## src/rtl/div_seq_ctrl_pkg.sv

```systemverilog
// Shared encodings for the multi-cycle divide sequencer: operation select
// codes (RISC-V funct3 values) and the sequencer state type.
package div_seq_ctrl_pkg;

    localparam int FUNCT_W = 3;

    localparam logic [FUNCT_W-1:0] FUNCT_DIV  = 3'b100;
    localparam logic [FUNCT_W-1:0] FUNCT_DIVU = 3'b101;
    localparam logic [FUNCT_W-1:0] FUNCT_REM  = 3'b110;
    localparam logic [FUNCT_W-1:0] FUNCT_REMU = 3'b111;

    typedef enum logic [2:0] {
        DIV_IDLE = 3'd0,
        DIV_PREP = 3'd1,
        DIV_CALC = 3'd2,
        DIV_FIX  = 3'd3,
        DIV_DONE = 3'd4
    } div_state_e;

endpackage

```

## src/rtl/div_step.sv

```systemverilog
// One radix-2 restoring division step: shift the next dividend bit into the
// partial remainder, try subtracting the divisor, keep the result if it did
// not go negative and record the outcome as the next quotient bit.
module div_step #(
    parameter int XLEN = 32
) (
    input  logic [XLEN-1:0] rem,
    input  logic [XLEN-1:0] quo,
    input  logic [XLEN-1:0] divisor,
    output logic [XLEN-1:0] rem_next,
    output logic [XLEN-1:0] quo_next
);

    // The shifted remainder keeps its top bit so that divisors at or above
    // 2^(XLEN-1) still divide correctly on the unsigned path.
    logic [XLEN:0] shifted;
    logic [XLEN:0] trial;

    assign shifted = {rem, quo[XLEN-1]};
    assign trial   = shifted - {1'b0, divisor};

    // Restore on a negative trial, otherwise accept the subtraction.
    assign rem_next = trial[XLEN] ? shifted[XLEN-1:0] : trial[XLEN-1:0];
    assign quo_next = {quo[XLEN-2:0], ~trial[XLEN]};

endmodule

```

## src/rtl/div_seq_ctrl.sv

```systemverilog
// Multi-cycle DIV/DIVU/REM/REMU sequencer: latch operands, fix signs,
// iterate one quotient bit per cycle, correct signs, pulse done.
module div_seq_ctrl
    import div_seq_ctrl_pkg::*;
#(
    parameter int XLEN  = 32,
    parameter int CNT_W = 6
) (
    input  logic               clk,
    input  logic               rst,
    input  logic               start,
    input  logic [FUNCT_W-1:0] funct,
    input  logic [XLEN-1:0]    operand_1,
    input  logic [XLEN-1:0]    operand_2,
    input  logic               flush,
    output logic               stall_req,
    output logic               done,
    output logic [XLEN-1:0]    result
);

    localparam logic [XLEN-1:0] MIN_NEG = {1'b1, {(XLEN-1){1'b0}}};

    div_state_e         state, state_nxt;
    logic [FUNCT_W-1:0] funct_q;
    logic [XLEN-1:0]    a_q, b_q, abs_b, rem, quo;
    logic [CNT_W-1:0]   cnt;
    logic               neg_q, neg_r;

    logic               is_signed, want_rem, div_zero, overflow;
    logic [XLEN-1:0]    abs_a_c, abs_b_c, rem_step, quo_step, fix_q, fix_r;

    assign is_signed = (funct_q == FUNCT_DIV) || (funct_q == FUNCT_REM);
    // Unrecognised codes fall to the unsigned path and return the quotient.
    assign want_rem  = (funct_q == FUNCT_REM) || (funct_q == FUNCT_REMU);
    assign abs_a_c   = (is_signed && a_q[XLEN-1]) ? -a_q : a_q;
    assign abs_b_c   = (is_signed && b_q[XLEN-1]) ? -b_q : b_q;
    assign div_zero  = (b_q == '0);
    assign overflow  = is_signed && (a_q == MIN_NEG) && (b_q == '1);
    assign fix_q     = neg_q ? -quo : quo;
    assign fix_r     = neg_r ? -rem : rem;

    div_step #(.XLEN(XLEN)) u_step (
        .rem      (rem),
        .quo      (quo),
        .divisor  (abs_b),
        .rem_next (rem_step),
        .quo_next (quo_step)
    );

    assign stall_req = ((state == DIV_IDLE) && start) ||
                       (state == DIV_PREP) || (state == DIV_CALC) || (state == DIV_FIX);
    assign done      = (state == DIV_DONE);

    // State register.
    // NOTE: sequential state uses non-blocking (<=) so every flop samples pre-edge values.
    always_ff @(posedge clk) begin
        if (rst) state <= DIV_IDLE;
        else     state <= state_nxt;
    end

    // Next-state decode; flush returns to IDLE from anywhere.
    // NOTE: default assigned first so no path leaves state_nxt unassigned (no latch).
    always_comb begin
        state_nxt = state;
        unique case (state)
            DIV_IDLE: if (start) state_nxt = DIV_PREP;
            DIV_PREP: state_nxt = (div_zero || overflow) ? DIV_DONE : DIV_CALC;
            DIV_CALC: if (cnt == CNT_W'(1)) state_nxt = DIV_FIX;
            DIV_FIX:  state_nxt = DIV_DONE;
            DIV_DONE: state_nxt = DIV_IDLE;
            default:  state_nxt = DIV_IDLE;
        endcase
        if (flush) state_nxt = DIV_IDLE;
    end

    // Datapath: operand latch, sign prep, iteration, sign fix and result load.
    always_ff @(posedge clk) begin
        if (rst) begin
            funct_q <= '0;
            a_q     <= '0;
            b_q     <= '0;
            abs_b   <= '0;
            rem     <= '0;
            quo     <= '0;
            cnt     <= '0;
            neg_q   <= 1'b0;
            neg_r   <= 1'b0;
            result  <= '0;
        end else if (!flush) begin
            unique case (state)
                DIV_IDLE: if (start) begin
                    funct_q <= funct;
                    a_q     <= operand_1;
                    b_q     <= operand_2;
                end
                DIV_PREP: begin
                    neg_q <= is_signed && (a_q[XLEN-1] ^ b_q[XLEN-1]);
                    neg_r <= is_signed && a_q[XLEN-1];
                    abs_b <= abs_b_c;
                    if (div_zero) begin
                        quo    <= '1;
                        rem    <= a_q;
                        result <= want_rem ? a_q : '1;
                    end else if (overflow) begin
                        quo    <= MIN_NEG;
                        rem    <= '0;
                        result <= want_rem ? '0 : MIN_NEG;
                    end else begin
                        rem <= '0;
                        quo <= abs_a_c;
                        cnt <= CNT_W'(XLEN);
                    end
                end
                DIV_CALC: begin
                    rem <= rem_step;
                    quo <= quo_step;
                    cnt <= cnt - CNT_W'(1);
                end
                DIV_FIX: begin
                    quo    <= fix_q;
                    rem    <= fix_r;
                    result <= want_rem ? fix_r : fix_q;
                end
                default: ;
            endcase
        end
    end

endmodule

```

## config.mk

```make
export PLATFORM = ihp-sg13g2
export DESIGN_NAME = div_seq_ctrl
export DESIGN_NICKNAME = d
export VERILOG_FILES = /design/src/rtl/div_seq_ctrl_pkg.sv /design/src/rtl/div_step.sv /design/src/rtl/div_seq_ctrl.sv
export SDC_FILE = /design/constraint.sdc
export NUM_CORES = 1
export LEC_CHECK = 0
export BUFFER_PORTS_ARGS = -buffer_cell sg13g2_buf_2
export CAP_MARGIN = 10
export CORE_MARGIN = 17
export CORE_UTILIZATION = 61
export CTS_CLUSTER_DIAMETER = 30
export DETAILED_ROUTE_END_ITERATION = 6
export GPL_TIMING_DRIVEN = 0
export PLACE_DENSITY = 0.81
export SLEW_MARGIN = 20
export SYNTH_ARGS = -nofsm -noshare
export SYNTH_HDL_FRONTEND = slang
export SYNTH_SLANG_ARGS = --single-unit
```

## constraint.sdc

```tcl
create_clock -name clk -period 2.8 [get_ports clk]
set_clock_uncertainty 0.05 [all_clocks]
set_input_delay 0 -clock clk [delete_from_list [all_inputs] [get_ports clk]]
set_output_delay 0 -clock clk [all_outputs]
set_load 0.02 [all_outputs]
```

==> results of run 1 <==
[logic make-up after synthesis]
family | count (synthesis) | share of synthesized area, %
mux | 4 | 0.2514
compound gates | 545 | 18.86
simple gates | 912 | 26.82
flops | 206 | 34.95
buf+inv | 369 | 10.39
xor+xnor | 173 | 8.697
other cells | 1 | 0.02514
[registers in the layout (all words and copies together) (netlist names)]
signal	count
quo	32
result	32
cnt	6
neg_q	1
neg_r	1
rem	32
abs_b	32
state	3
funct_q	3
b_q	32
a_q	32
[worst min path at each step]
stage,from,endpoint,slack (ns)
4_1_cts,operand_1[0],a_q[0],0.08
6_report,operand_1[14],a_q[14],0.10
5_1_grt,operand_1[14],a_q[14],0.06
3_3_place_gp,operand_1[1],a_q[1],0.12
3_5_place_dp,operand_1[14],a_q[14],0.12
2_1_floorplan,operand_1[0],a_q[0],0.06
[through the flow]
step | setup WS [ns] | util (%)
final | -0.2469 | 83.62
after global routing | -0.3103 | 83.62
after CTS | -0.02461 | 81.48
after detailed placement | -0.5950 | 69.15
after global placement | -0.02106 | 66.95
after floorplan | 0.4835 | -
[where the power goes]
part / switching, mW / internal, mW / total, mW
sequential: 0.0312 / 4.13 / 4.16
combinational: 1.07 / 0.773 / 1.85
clock: 1.58 / 4.42 / 5.99
total: 2.68 / 9.31 / 12.0
[metal layers]
layer	vias to the layer above	track usage (%)	part of all wire (%)
Metal1	8809	-	-
Metal3	2314	27.95	39
Metal4	323	3.714	17
Metal2	9205	44.97	41
Metal5	-	1.292	2.9
[cell usage after synthesis (3+ instances only)]
cell type / count
buf_4: 17
nor3_2: 5
a21oi_1: 210
nor2b_1: 40
buf_2: 36
nand3_1: 60
dfrbpq_1: 206
nor3_1: 89
or3_1: 12
nor2_2: 3
and4_1: 4
a22oi_1: 17
o21ai_1: 225
nor4_2: 5
or2_1: 27
nor4_1: 22
nand3b_1: 12
or4_1: 11
nand2b_1: 63
and2_1: 20
nor2_1: 204
a21o_1: 19
nand2_1: 301
inv_1: 55
mux2_1: 4
buf_8: 5
buf_1: 252
nand4_1: 28
xor2_1: 55
and3_1: 4
a221oi_1: 73
xnor2_1: 118
buf_16: 4
[layout make-up]
cell class / instances / area, um2
Buffer: 304 / 2682
Clock buffer: 89 / 3841
Clock inverter: 31 / 210.5
Fill cell: 1598 / 7659
Inverter: 55 / 299.4
Multi-Input combinational cell: 1634 / 15920
Sequential cell: 206 / 10100
Tie cell: 206 / 1495
Timing Repair Buffer: 422 / 4538
[worst max-delay path: cells and delay by family (launching register included)]
family / cells / cell delay, ns
AOI/OAI and AO/OA: 2 / 0.25
and+or+nand+nor: 2 / 0.18
xor gates and xnor gates: 1 / 0.17
buffers and inverters: 30 / 2.10
DFF: 1 / 0.18
[what timing repair did]
action                     4_1_cts  5_1_grt
hold buffers                    70        0
pin swaps                       18       51
setup endpoints to repair       73       86
hold endpoints to repair        72        0
gates resized for setup         43       98
setup buffers                   58       66
gates cloned                     0        0
==> flow_metrics.py, run 1 <==
metrics = {
    "synthesis": {
        "netlist_top_cells_area": "dfrbpq_1, nand2_1, o21ai_1",
        "ys_seq_elements": 206,
        "synth_flop_cell": "dfrbpq_1",
        "yosysWarnings": 1,
        "avgSynthCellArea_um2": 13.06,
        "netlist_area_um2": 28870,
        "yosysTopAreaCellShare_pct": 34.95,
        "syn-instance-count": 2210,
        "synth_top_area_cell": "dfrbpq_1",
        "yosysSeqAreaShare_pct": 34.95,
        "ys_types": 37,
    },
    "drt": {
        "vias": 20650,
        "routed-wl-metal3_mm": 38.76,
        "wl_metal4_mm": 17.00,
        "drtPass1Iterations": 5,
        "routed_wl_mm": 99.03,
        "first_iter_violations": 2909,
        "drc_errors": 0,
        "drtAntennaViolNets": 0,
        "routedWlPerCell_um": 33.60,
        "drt-metal2-wl_mm": 40.41,
        "avgViaCountPerCell": 7.007,
    },
    "floorplanning": {
        "dieWidth_um": 251.6,
        "nWellTaps": 0,
        "dieArea_um2": 63280,
        "die_height_um": 251.6,
        "io_pins": 105,
        "start_util_pct": 61.76,
        "core_um2": 46750,
        "rows": 57,
    },
    "power": {
        "power_mw": 12.00,
        "p_per_area_nw_per_um2": 306.9,
        "vdd_drop_max_v": 0.007795,
        "p_leak_nw": 850.6,
    },
    "run_status": {
        "status": "finished, violations left",
        "violations": "fanout limit, setup timing",
    },
    "timing": {
        "worst_pin_slew_ns": 0.4780,
        "drv_fanout": 1,
        "setup_viol": 36,
        "holdWs_ns": 0.1003,
        "slew_viol_final": 0,
        "setup_slack_ns": -0.2469,
        "fmax_ghz": 0.3282,
        "fin_crit_ns": 3.047,
        "slew_headroom_pct": 80.94,
        "hold_viol": 0,
        "rsz0062_at_grt": "yes",
        "min_period_over_period_pct": 108.8,
        "setup_tns_ns": -3.660,
    },
    "setup_path": {
        "crit_start": "a_q[0]",
        "cp.arrival_ns": 3.27,
        "slowest_stage": "dfrbpq_2",
        "path_max_fanout": 8,
        "crit_end": "quo[2]",
        "regToRegEndpoint": "quo[2]",
        "critPathRequiredTime_ns": 3.02,
        "rrSetupSlack_ns": -0.25,
        "r2r-start": "a_q[0]",
        "endpoint_kind": "flop",
        "crit_type": "reg -> reg",
        "cp-start-kind": "flop",
        "ff2ff_path_depth": 35,
        "path_common_cell": "buf_1",
        "critical_path.max_stage_delay_ns": 0.18,
    },
    "layout": {
        "layout.cells.non_filler": 2947,
        "final_common_cell": "buf_1",
        "fin_nets": 2981,
        "diodes": 0,
        "area_growth_pct": 35.38,
        "drive_above_1_share_pct": 12.45,
        "stdcell_area_um2": 39090,
        "layout_common_cells": "buf_1, nand2_1, o21ai_1",
    },
    "placement": {
        "dp_hpwl_mm": 65.70,
        "placedCellCount": 2660,
        "place_area_um2": 32330,
        "io_buffers": 103,
        "gp_congestion": 0.5512,
    },
    "grt": {
        "antenna_found_initial": 0,
        "overflow": 0,
        "grtUsageTotal_pct": 18.98,
        "grt_pass1_vias": 18370,
        "grt_max_degree": 17,
        "grt_pass1_wl_mm": 136.3,
    },
    "clock_tree": {
        "cts_root_buf": "buf_8",
        "clock_latency_ns": 0.40,
        "numCtsBuffers": 81,
        "htreeDepth": 4,
        "clock_sinks": 206,
        "cts_max_path_buffers": 3,
        "cts_tree": "built",
        "clkTransAtPathRegs_ns": 0.02,
    },
    "run": {
        "drv_cap": 0,
    },
    "hold_path": {
        "worstHoldPathType": "in -> reg",
        "holdPathStages": 4,
    },
}
No activity file was read; power rests on OpenSTA's default activity.
==> run 2, diff against run 1 <==
- SYNTH_HIERARCHICAL: default -> 1
==> flow_metrics.py, run 2 <==
metrics = {
    "placement": {
        "dp_hpwl_mm": 68.38,
        "place_area_um2": 31450,
        "gp_congestion": 0.6304,
        "io_buffers": 102,
    },
    "synthesis": {
        "synth-xor-area-share_pct": 8.992,
        "syn-instance-count": 2068,
        "yosysWarnings": 4,
        "synth.most_common_cell": "nand2_1",
        "yosysSeqAreaShare_pct": 35.93,
        "avgSynthCellArea_um2": 13.58,
        "netlist_top_cells_area": "dfrbpq_1, a21oi_1, nand2_1",
        "synth_top_area_cell": "dfrbpq_1",
        "ys_seq_elements": 206,
        "synth_commonest_cells": "nand2_1, a21oi_1, dfrbpq_1",
        "ys_types": 39,
        "synth_comb_area_leader": "simple AND/OR/NAND/NOR gates",
        "synthMuxAreaShare_pct": 0.7752,
        "synth_flop_cell": "dfrbpq_1",
        "synth_compound_area_share_pct": 21.20,
        "yosysTopAreaCellShare_pct": 35.93,
        "netlist_area_um2": 28090,
        "synthSimpleGateAreaFrac_pct": 24.70,
    },
    "setup_path": {
        "cp.arrival_ns": 3.12,
        "cp-start-kind": "flop",
        "rrSetupSlack_ns": -0.12,
        "endpoint_kind": "flop",
        "crit_type": "reg -> reg",
        "path_max_fanout": 8,
        "regToRegEndpoint": "rem[26]",
        "crit_start": "rem[19]",
        "ff2ff_path_depth": 21,
        "critPathRequiredTime_ns": 3.00,
        "r2r-start": "rem[19]",
        "crit_end": "rem[26]",
    },
    "timing": {
        "rsz0062_at_grt": "yes",
        "setup_slack_ns": -0.1167,
        "fin_crit_ns": 2.917,
        "hold_viol": 0,
        "setup_viol": 19,
        "slew_viol_final": 0,
        "slew_headroom_pct": 78.30,
        "setup_tns_ns": -0.8514,
        "worst_pin_slew_ns": 0.5441,
        "fmax_ghz": 0.3429,
        "drv_fanout": 1,
        "min_period_over_period_pct": 104.2,
    },
    "power": {
        "vdd_drop_max_v": 0.01216,
        "p_sw_mw": 2.763,
        "clkPwrFrac_pct": 49.6,
        "comb_power_share_pct": 15.9,
        "seq_power_share_pct": 34.5,
        "p_leak_nw": 803.4,
        "switching_share_pct": 22.44,
        "intPower_mw": 9.549,
        "p_per_area_nw_per_um2": 324.9,
    },
    "clock_tree": {
        "cts_max_path_buffers": 3,
        "cts_tree": "built",
        "clock_sinks": 206,
        "clock_latency_ns": 0.39,
        "htreeDepth": 4,
        "numCtsBuffers": 74,
        "clkTransAtPathRegs_ns": 0.02,
        "cts_root_buf": "buf_8",
    },
    "hold_path": {
        "worstHoldPathType": "in -> reg",
    },
    "layout": {
        "stdcell_area_um2": 37900,
        "area_growth_pct": 34.93,
        "nFillCells": 1613,
        "fin_nets": 2809,
        "layout_common_cells": "buf_1, nand2_1, a21oi_1",
        "diodes": 0,
        "final_common_cell": "buf_1",
        "drive_above_1_share_pct": 12.57,
    },
    "floorplanning": {
        "rows": 56,
        "core_um2": 45320,
        "io_pins": 105,
        "dieArea_um2": 61790,
        "dieWidth_um": 248.6,
        "start_util_pct": 61.98,
        "die_height_um": 248.6,
        "nWellTaps": 0,
    },
    "grt": {
        "grt_pass1_vias": 18070,
        "grtUsageTotal_pct": 19.71,
        "overflow": 0,
        "grt_max_degree": 17,
        "antenna_found_initial": 0,
        "grt_pass1_wl_mm": 137.9,
    },
    "drt": {
        "wl_metal4_mm": 15.21,
        "drt-metal2-wl_mm": 37.78,
        "routed_wl_mm": 94.59,
        "drtPass1Iterations": 6,
        "routedWlPerCell_um": 34.06,
        "vias": 19440,
        "routed-wl-metal3_mm": 38.48,
        "first_iter_violations": 2405,
        "drtAntennaViolNets": 0,
        "avgViaCountPerCell": 7.000,
        "drc_errors": 0,
    },
    "run_status": {
        "status": "finished, violations left",
        "violations": "fanout limit, setup timing",
    },
    "run": {
        "drv_cap": 0,
    },
}
==> run 2: cell types whose count changed in the layout (fill, tap and decap cells not counted), sizes merged, moves of 12 or more <==
cell and delta:
nor2 -31, nor3 -20, xnor2 +13, nor4 +25, a21oi +34, xor2 -12, a221oi +19, nand3 -27
nand2 -38, buf -110, o21ai -24
==> run 2: what timing repair did <==
action,4_1_cts,5_1_grt
gates resized for setup,58,53
hold buffers,71,0
setup buffers,46,50
hold endpoints to repair,76,0
pin swaps,30,62
setup endpoints to repair,35,33
==> run 2: kinds of logic (layout without fill, tap and decap cells) <==
kind of cell    after synthesis  after routing
other cells                   1            206
simple gates                796            796
buf+inv                     292            796
mux                          12             12
flops                       206            206
compound gates              587            587
xor+xnor                    174            174
==> run 2: worst max-delay path, cell delays in order, from the launching register on <==
cell and delay, ns:
dfrbpq_1 0.22, buf_4 0.15, nand2b_1 0.12, nand2_1 0.07
a21oi_1 0.16, nand4_1 0.17, nor2b_2 0.16, a21oi_2 0.10
nor4_2 0.21, buf_1 0.12, nor4_2 0.04, nor3_2 0.10
xor2_1 0.12, buf_4 0.13, buf_8 0.08, buf_16 0.07
buf_1 0.07, o21ai_1 0.06, xnor2_1 0.13, a221oi_1 0.20
a21o_1 0.16, a221oi_1 0.07
==> run 2: worst min-delay path by stage <==
stage            startpoint  endpoint  slack [ns]  cells after the start
3_3_place_gp   operand_2[8]    b_q[8]        0.12                      3
3_5_place_dp   operand_2[9]    b_q[9]        0.12                      3
6_report       operand_2[9]    b_q[9]        0.11                      4
4_1_cts        operand_1[5]    a_q[5]        0.06                      4
2_1_floorplan  operand_1[0]    a_q[0]        0.06                      2
5_1_grt        operand_1[3]    a_q[3]        0.08                      4
==> run 2: power by group through the flow <==
stage / Combinational [mW] / Clock [mW] / Sequential (mW)
2_1_floorplan: 1.05 / 0 / 4.23
3_3_place_gp: 1.39 / 0 / 4.27
3_5_place_dp: 1.50 / 0 / 4.26
4_1_cts: 1.67 / 6.07 / 4.24
5_1_grt: 2.07 / 6.24 / 4.25
6_report: 1.95 / 6.11 / 4.25
==> run 2: metal layers <==
layer	global-route usage [%]	vias to the layer above	part of all wire, %
Metal5	1.391	-	3.3
Metal4	5.076	247	16
Metal3	29.31	1976	41
Metal2	45.09	8697	40
Metal1	-	8518	-
==> run 2: layout make-up <==
type                            count  area [um2]  share of cell area, %
Timing Repair Buffer              392        3957                  10.44
Inverter                           67       375.6                 0.9910
Tie cell                          206        1495                  3.945
Clock buffer                       92        3999                  10.55
Clock inverter                     23       139.7                 0.3686
Sequential cell                   206       10130                  26.73
Multi-Input combinational cell   1569       15860                  41.84
Buffer                            222        1945                  5.132
==> run 2: metrics by stage <==
stage	setup slack (ns)	cells	util [%]	hold WS (ns)	power [mW]
final	-0.1167	2777	83.63	0.1078	12.31
after global routing	-0.2742	2777	83.63	0.07881	12.56
after CTS	0.007358	2734	82.32	0.06161	11.98
after detailed placement	-0.7287	2505	69.39	0.1237	5.760
after global placement	-0.2069	2375	67.31	0.1204	5.652
after floorplan	0.1735	2273	-	0.05576	5.281
